$ cat src/rtl/ps2_receiver.sv
// PS/2 receive-only deserialiser: synchronises and deglitches the pad lines,
// then assembles start/8 data/odd parity/stop frames into one byte strobe each.
module ps2_receiver #(
  parameter int SYNC_STAGES    = 2,
  parameter int FILTER_LEN     = 8,
  parameter int TIMEOUT_CYCLES = 100000
) (
  input  logic       clk,
  input  logic       reset_n,
  input  logic       ps2_clk,
  input  logic       ps2_dat,
  output logic       key_en,
  output logic [7:0] key_data,
  output logic       parity_err,
  output logic       frame_err
);

  localparam int FW = $clog2(FILTER_LEN + 1);
  localparam int WW = $clog2(TIMEOUT_CYCLES + 1);

  typedef enum logic [1:0] {IDLE, DATA, PARITY, STOP} state_t;

  logic [SYNC_STAGES-1:0] clk_sync;
  logic [SYNC_STAGES-1:0] dat_sync;
  logic                   clk_s;
  logic                   dat_s;
  logic [FW-1:0]          filt_cnt;
  logic                   clk_filt;
  logic                   clk_filt_d;
  logic                   fall;

  state_t        state;
  logic [7:0]    sr;
  logic [2:0]    bit_cnt;
  logic          par;
  logic [WW-1:0] wd;

  // Everything resets to the idle-high line level so reset release cannot look like a fall.
  always_ff @(posedge clk or negedge reset_n) begin
    if (!reset_n) begin
      clk_sync <= '1;
      dat_sync <= '1;
    end else begin
      clk_sync <= {clk_sync[SYNC_STAGES-2:0], ps2_clk};
      dat_sync <= {dat_sync[SYNC_STAGES-2:0], ps2_dat};
    end
  end

  assign clk_s = clk_sync[SYNC_STAGES-1];
  assign dat_s = dat_sync[SYNC_STAGES-1];

  always_ff @(posedge clk or negedge reset_n) begin
    if (!reset_n) begin
      filt_cnt   <= '0;
      clk_filt   <= 1'b1;
      clk_filt_d <= 1'b1;
    end else begin
      clk_filt_d <= clk_filt;
      if (clk_s == clk_filt) begin
        filt_cnt <= '0;
      end else if (filt_cnt == FW'(FILTER_LEN - 1)) begin
        clk_filt <= clk_s;
        filt_cnt <= '0;
      end else begin
        filt_cnt <= filt_cnt + 1'b1;
      end
    end
  end

  assign fall = clk_filt_d & ~clk_filt;

  always_ff @(posedge clk or negedge reset_n) begin
    if (!reset_n) begin
      state      <= IDLE;
      sr         <= 8'h00;
      bit_cnt    <= 3'd0;
      par        <= 1'b0;
      wd         <= '0;
      key_en     <= 1'b0;
      key_data   <= 8'h00;
      parity_err <= 1'b0;
      frame_err  <= 1'b0;
    end else begin
      key_en     <= 1'b0;
      parity_err <= 1'b0;
      frame_err  <= 1'b0;

      if (state == IDLE || fall) begin
        wd <= '0;
      end else if (wd != WW'(TIMEOUT_CYCLES)) begin
        wd <= wd + 1'b1;
      end

      case (state)
        IDLE: begin
          if (fall && !dat_s) begin
            state   <= DATA;
            bit_cnt <= 3'd0;
          end
        end
        DATA: begin
          if (fall) begin
            sr      <= {dat_s, sr[7:1]};
            bit_cnt <= bit_cnt + 3'd1;
            if (bit_cnt == 3'd7) state <= PARITY;
          end
        end
        PARITY: begin
          if (fall) begin
            par   <= dat_s;
            state <= STOP;
          end
        end
        STOP: begin
          if (fall) begin
            state <= IDLE;
            if (!dat_s) begin
              frame_err <= 1'b1;
            end else if ((^sr ^ par) == 1'b0) begin
              parity_err <= 1'b1;
            end else begin
              key_data <= sr;
              key_en   <= 1'b1;
            end
          end
        end
        default: state <= IDLE;
      endcase

      // Line went quiet mid-frame: abort; wd hits TIMEOUT_CYCLES-1 exactly TIMEOUT_CYCLES cycles after the last fall.
      if (state != IDLE && !fall && wd == WW'(TIMEOUT_CYCLES - 1)) begin
        frame_err <= 1'b1;
        state     <= IDLE;
      end
    end
  end

endmodule

$ cat config.mk
export PLATFORM = ihp-sg13g2
export DESIGN_NAME = ps2_receiver
export DESIGN_NICKNAME = d
export VERILOG_FILES = /design/src/rtl/ps2_receiver.sv
export SDC_FILE = /design/constraint.sdc
export NUM_CORES = 1
export LEC_CHECK = 0
export BUFFER_PORTS_ARGS = -buffer_cell sg13g2_buf_2
export CORE_ASPECT_RATIO = 1.4
export CORE_MARGIN = 35
export CORE_UTILIZATION = 60
export CTS_CLUSTER_DIAMETER = 150
export DETAILED_ROUTE_END_ITERATION = 8
export PLACE_DENSITY = 0.83
export REMOVE_ABC_BUFFERS = 1
export SYNTH_ARGS = -nofsm -noshare
export SYNTH_HDL_FRONTEND = slang
export SYNTH_SLANG_ARGS = --single-unit
$ cat constraint.sdc
create_clock -name clk -period 2 [get_ports clk]
set_input_delay 0.3 -clock clk [delete_from_list [all_inputs] [get_ports clk]]
set_output_delay 0.3 -clock clk [all_outputs]
set_load 0.02 [all_outputs]
; Word level (Yosys, flattened, before mapping)
; Cells that the tools add are included.
[totals]
reg_bits = 52
inputBits = 4
output_inout_bits = 11
elab_cells = 79
[op_classes]
add_sub_neg = 3
eq_ne = 15
mux = 26
bitwise_logic = 4
n_reduce_logical = 17
[ops]
columns = op, count
row1 = 2-to-1 mux 17 bit, 2
row2 = "adder 17 x 1 -> 17 bit, second input constant", 1
row3 = "== test 17 bit, second input constant", 1
row4 = "inequality test 17 bit, second input constant", 1
row5 = 2-to-1 mux 1 bit, 12
row6 = 2-to-1 mux 2 bit, 6
row7 = "inequality test 3 bit, second input constant", 4
row8 = 2-to-1 mux 4 bit, 2
row9 = case mux 2 bit (4 select lines), 1
row10 = parity 8 bit, 1
row11 = 2-to-1 mux 3 bit, 2
row12 = case mux 3 bit (2 select lines), 1
row13 = AND reduction 2 bit, 3
row14 = nonzero test 2 bit, 3
row15 = AND reduction 5 bit, 1
row16 = "adder 4 x 1 -> 4 bit, second input constant", 1
row17 = "== test 2 bit, second input constant", 2
row18 = "== test 4 x 3 -> 1 bit, second input constant", 1
row19 = AND reduction 4 bit, 1
row20 = "adder 3 x 1 -> 3 bit, second input constant", 1
row21 = "== test 3 bit, second input constant", 1
row22 = logical AND 1 bit, 3
row23 = "inequality test 3 x 1 -> 1 bit, second input constant", 1
row24 = AND reduction 3 bit, 1
row25 = other kinds (10), 12

; Logic depth before layout (Yosys ltp)
[depth]
ltp_word = 7
mapped_depth = 6

; Worst setup path before layout
; No wires, ideal clock.
[synth_timing]
kind = register -> register
start = register wd[0]
end = register wd[16]
setup_time_ps = 128
t_arrival_ps = 1052
required_ps = 1872
path_slack_ps = 820
path_stages_with_launch = 7
cell_sequence = dfrbpq_1 -> and4_1 -> buf_4 -> nand4_1 -> nor4_2 -> xnor2_1 -> nor2_1
[synth_via]
elab_chain_len = 3
word_cells_on_any_way = 5
[synth_lines]
columns = element, line_no
row1 = from (decl), 36  ; logic [WW-1:0] wd;
row2 = from (signal assigned), 91  ; wd <= wd + 1'b1;
row3 = adder 17 x 1 -> 17 bit, 91
row4 = 2-to-1 mux 17 bit, 90  ; end else if (wd != WW'(TIMEOUT_CYCLES)) begin
row5 = 2-to-1 mux 17 bit, 88  ; if (state == IDLE || fall) begin
; Parallel ways exist; a longest one is shown, timed or not. The select of a mux whose other input is x is not followed.
; A chain may end at the register's enable or synchronous reset.

; Worst setup path after layout
[layout_timing]
start = register clk_filt
end = register key_data[5]
[layout_via]
elab_chain_len = 3
[layout_lines]
columns = element, line_no
row1 = from (decl), 28  ; logic clk_filt;
row2 = from (signal assigned), 62  ; clk_filt <= clk_s;
row3 = NOT 1 bit, 70  ; assign fall = clk_filt_d & ~clk_filt;
row4 = AND 1 bit, 70
row5 = AND reduction 4 bit (no line), -
row6 = to (signal assigned), 122  ; key_data <= sr;
row7 = to (decl), 13  ; output logic [7:0] key_data,
; Every way passes these cells.

==> run_results.csv <==
group,metric,value,unit
run_status,status,"finished, final reports clean",
worst_setup_path,r2r_cells,6,
logic_synthesis,synth_most_common_cell,"dfrbpq_1",
cells_and_area,area_growth,7.67,%
logic_synthesis,synth_area_leader_cell,"dfrbpq_1",
sta,tightest_slew,0.361,ns
power,max-vdd-ir-drop,5670,µV
placed_design,numPortBuffers,14,
power,p_leak,158,nW
worst_setup_path,path_class,"flip-flop to flip-flop",
logic_synthesis,synthTopCellsByArea,"dfrbpq_1 61%, mux2_1 8.2%, xnor2_1 6.6%",
floorplanning,tapCellCount,0,
worst_setup_path,end_kind,"flip-flop",
logic_synthesis,synth-seq-cells,52,
sta,fin_crit,1.36,ns
worst_setup_path,cp.required,2.11,ns
route,dr_total_vias,1404,
cells_and_area,antenna_cells,0,
floorplanning,ios,15,
placed_design,dp_hpwl,4200,µm
cts,cts_made_buffers,9,
power,power,2.32,mW
cts,cts.repair.resized,0,
route,via_per_inst,5.87,
grt,track_usage,0.0331,
logic_synthesis,seq_area_frac_synth,0.605,
worst_setup_path,critPathMaxFanout,7,
cts,postCtsSetupRepairBufs,0,
sta,fin_crit_sh,0.682,
sta,hold_violations,0,
sta,tns,0,ns
grt,grt_max_degree,9,
logic_synthesis,post-synth-top-area-fraction,0.605,
grt,overflow,0,
worst_setup_path,crit_arrival,1.48,ns
sta,rsz0062_at_grt,"false",
floorplanning,rows,25,
cells_and_area,drive_gt1_frac,0.105,
grt,grt_first_pass_wirelength,8900,µm
min_path,hold_path_class,"input pin to flip-flop",
floorplanning,core-area,0.00667,mm²
cts,h-tree-depth,3,
cells_and_area,final_cells,239,
sta,setup_violations,0,
placed_design,place_congestion,0.467,
power,power_density,513,mW/mm²
cts,clk_pin_slew_worst_paths,0.05,ns
sta,finClkSkew,0.00322,ns
sta,slew_headroom,0.856,
route,drc,0,
route,dr.pass1.iters,4,
min_path,holdPathStages,2,
logic_synthesis,synth_commonest_cells,"52 x dfrbpq_1, 30 x nor2_1, 19 x mux2_1, 19 x xnor2_1, 11 x inv_1",
floorplanning,die-area,0.0238,mm²
cts,cts_tree,"done",
sta,fmax,733,MHz
logic_synthesis,avgSynthCellArea,20.6,µm²
run,drv_cap,0,
grt,antenna_found_initial,0,
floorplanning,die_w,141,µm
floorplanning,initial_utilization,0.631,
route,antenna_left,0,
route,wl_per_cell,22.7,µm
logic_synthesis,netlist_instances,204,
cells_and_area,nFillCells,301,
cts,cts_hold_buf,0,
route,wirelength,5430,µm
cts,clock-sinks,52,
worst_setup_path,start_kind,"flip-flop",
cts,clk_latency,0.23,ns
logic_synthesis,yosysWarnings,1,
cts,clockBufferDepth,2,
sta,drv_fanout,0,
floorplanning,die_h,169,µm
sta,maxSlewViolCount,0,
route,drt-initial-drc-count,69,
logic_synthesis,synth_cell_types,26,
logic_synthesis,netlist_area,0.00421,mm²
grt,grt_pass1_vias,1462,
cells_and_area,num-nets-final,241,
cts,cts_root_buf,"buf_4",
placed_design,dp.cells,226,
logic_synthesis,synth_ff_type,"dfrbpq_1",
state kept, by name, indices dropped and copies added, names as in the netlist, 2 cells and up:
name,flops
filt_cnt,4
dat_sync,2
state,2
clk_sync,2
key_data,8
wd,17
sr,8
bit_cnt,3
cell type report:
type                            instances  area [µm²]  area share
Clock inverter                          4        21.8     0.00480
Inverter                               11        59.9      0.0132
Clock buffer                            9         131      0.0288
Sequential cell                        52        2550       0.562
Timing Repair Buffer                   28         229      0.0504
Multi-Input combinational cell        135        1540       0.341
per-stage QoR:
step	worst slack, ns	util	hold WS, ns	cell area [µm²]
global placement	0.675	0.657	0.184	4380
floorplan	0.823	-	0.184	4150
global route	0.535	0.680	0.148	4530
detailed placement	0.633	0.657	0.185	4380
CTS	0.623	0.680	0.160	4530
finish	0.636	0.680	0.172	4530
critical path, stage by stage (launching register included):
cell and delay, ns:
dfrbpq_1 0.24, nor2b_2 0.19, nand4_1 0.19, or2_1 0.14, mux2_1 0.15, buf_1 0.17
mux2_1 0.16
cell families (layout without fill, tap and decap cells):
family | Yosys count | count (layout) | share of synthesized area
AND/OR/NAND/NOR | 77 | 77 | 0.163
flip-flops | 52 | 52 | 0.605
XOR/XNOR | 27 | 27 | 0.0931
multiplexers | 19 | 19 | 0.0819
buffers and inverters | 17 | 52 | 0.0280
AO/OA/AOI/OAI | 12 | 12 | 0.0284
cell usage in the layout (no fill, tap or decap), types with 2 or more instances in the layout:
master,instances
or2_1,2
xor2_1,8
buf_1,14
xnor2_1,19
o21ai_1,7
nor2b_1,2
and2_1,4
nor4_1,3
nand2_1,9
dfrbpq_1,52
nor2_1,30
nand4_1,5
and3_1,2
nand3b_1,3
buf_2,14
buf_4,9
nand3_1,5
nand2b_1,5
mux2_1,19
nor3_1,3
inv_1,15
and4_1,2
a22oi_1,2
a21o_1,2
path summary, 6_finish.rpt:
check	slack [ns]	endpoint	startpoint
setup reg to reg	0.64	key_data[5]$_DFFE_PN0P_	clk_filt$_DFFE_PN1P_
max in group asynchronous	1.18	key_en$_DFF_PN0_	reset_n
setup / recovery	0.64	key_data[5]$_DFFE_PN0P_	clk_filt$_DFFE_PN1P_
hold reg to reg	0.20	clk_sync[1]$_DFF_PN1_	clk_sync[0]$_DFF_PN1_
min in group asynchronous	0.29	clk_sync[0]$_DFF_PN1_	reset_n
hold / removal	0.17	dat_sync[0]$_DFF_PN1_	ps2_dat
where the power goes:
group	total (mW)	internal, mW	switching [mW]
registers	1.64	1.56	0.0746
clock network	0.379	0.172	0.207
logic	0.308	0.143	0.165
routing by layer:
metal	up-vias	wire length, µm	GRT usage
Metal5	-	3	0
Metal4	2	151	0
Metal3	29	2220	0.0474
Metal2	584	3050	0.0894
Metal1	789	-	-
Note: power is estimated with default switching activity, not from simulation.
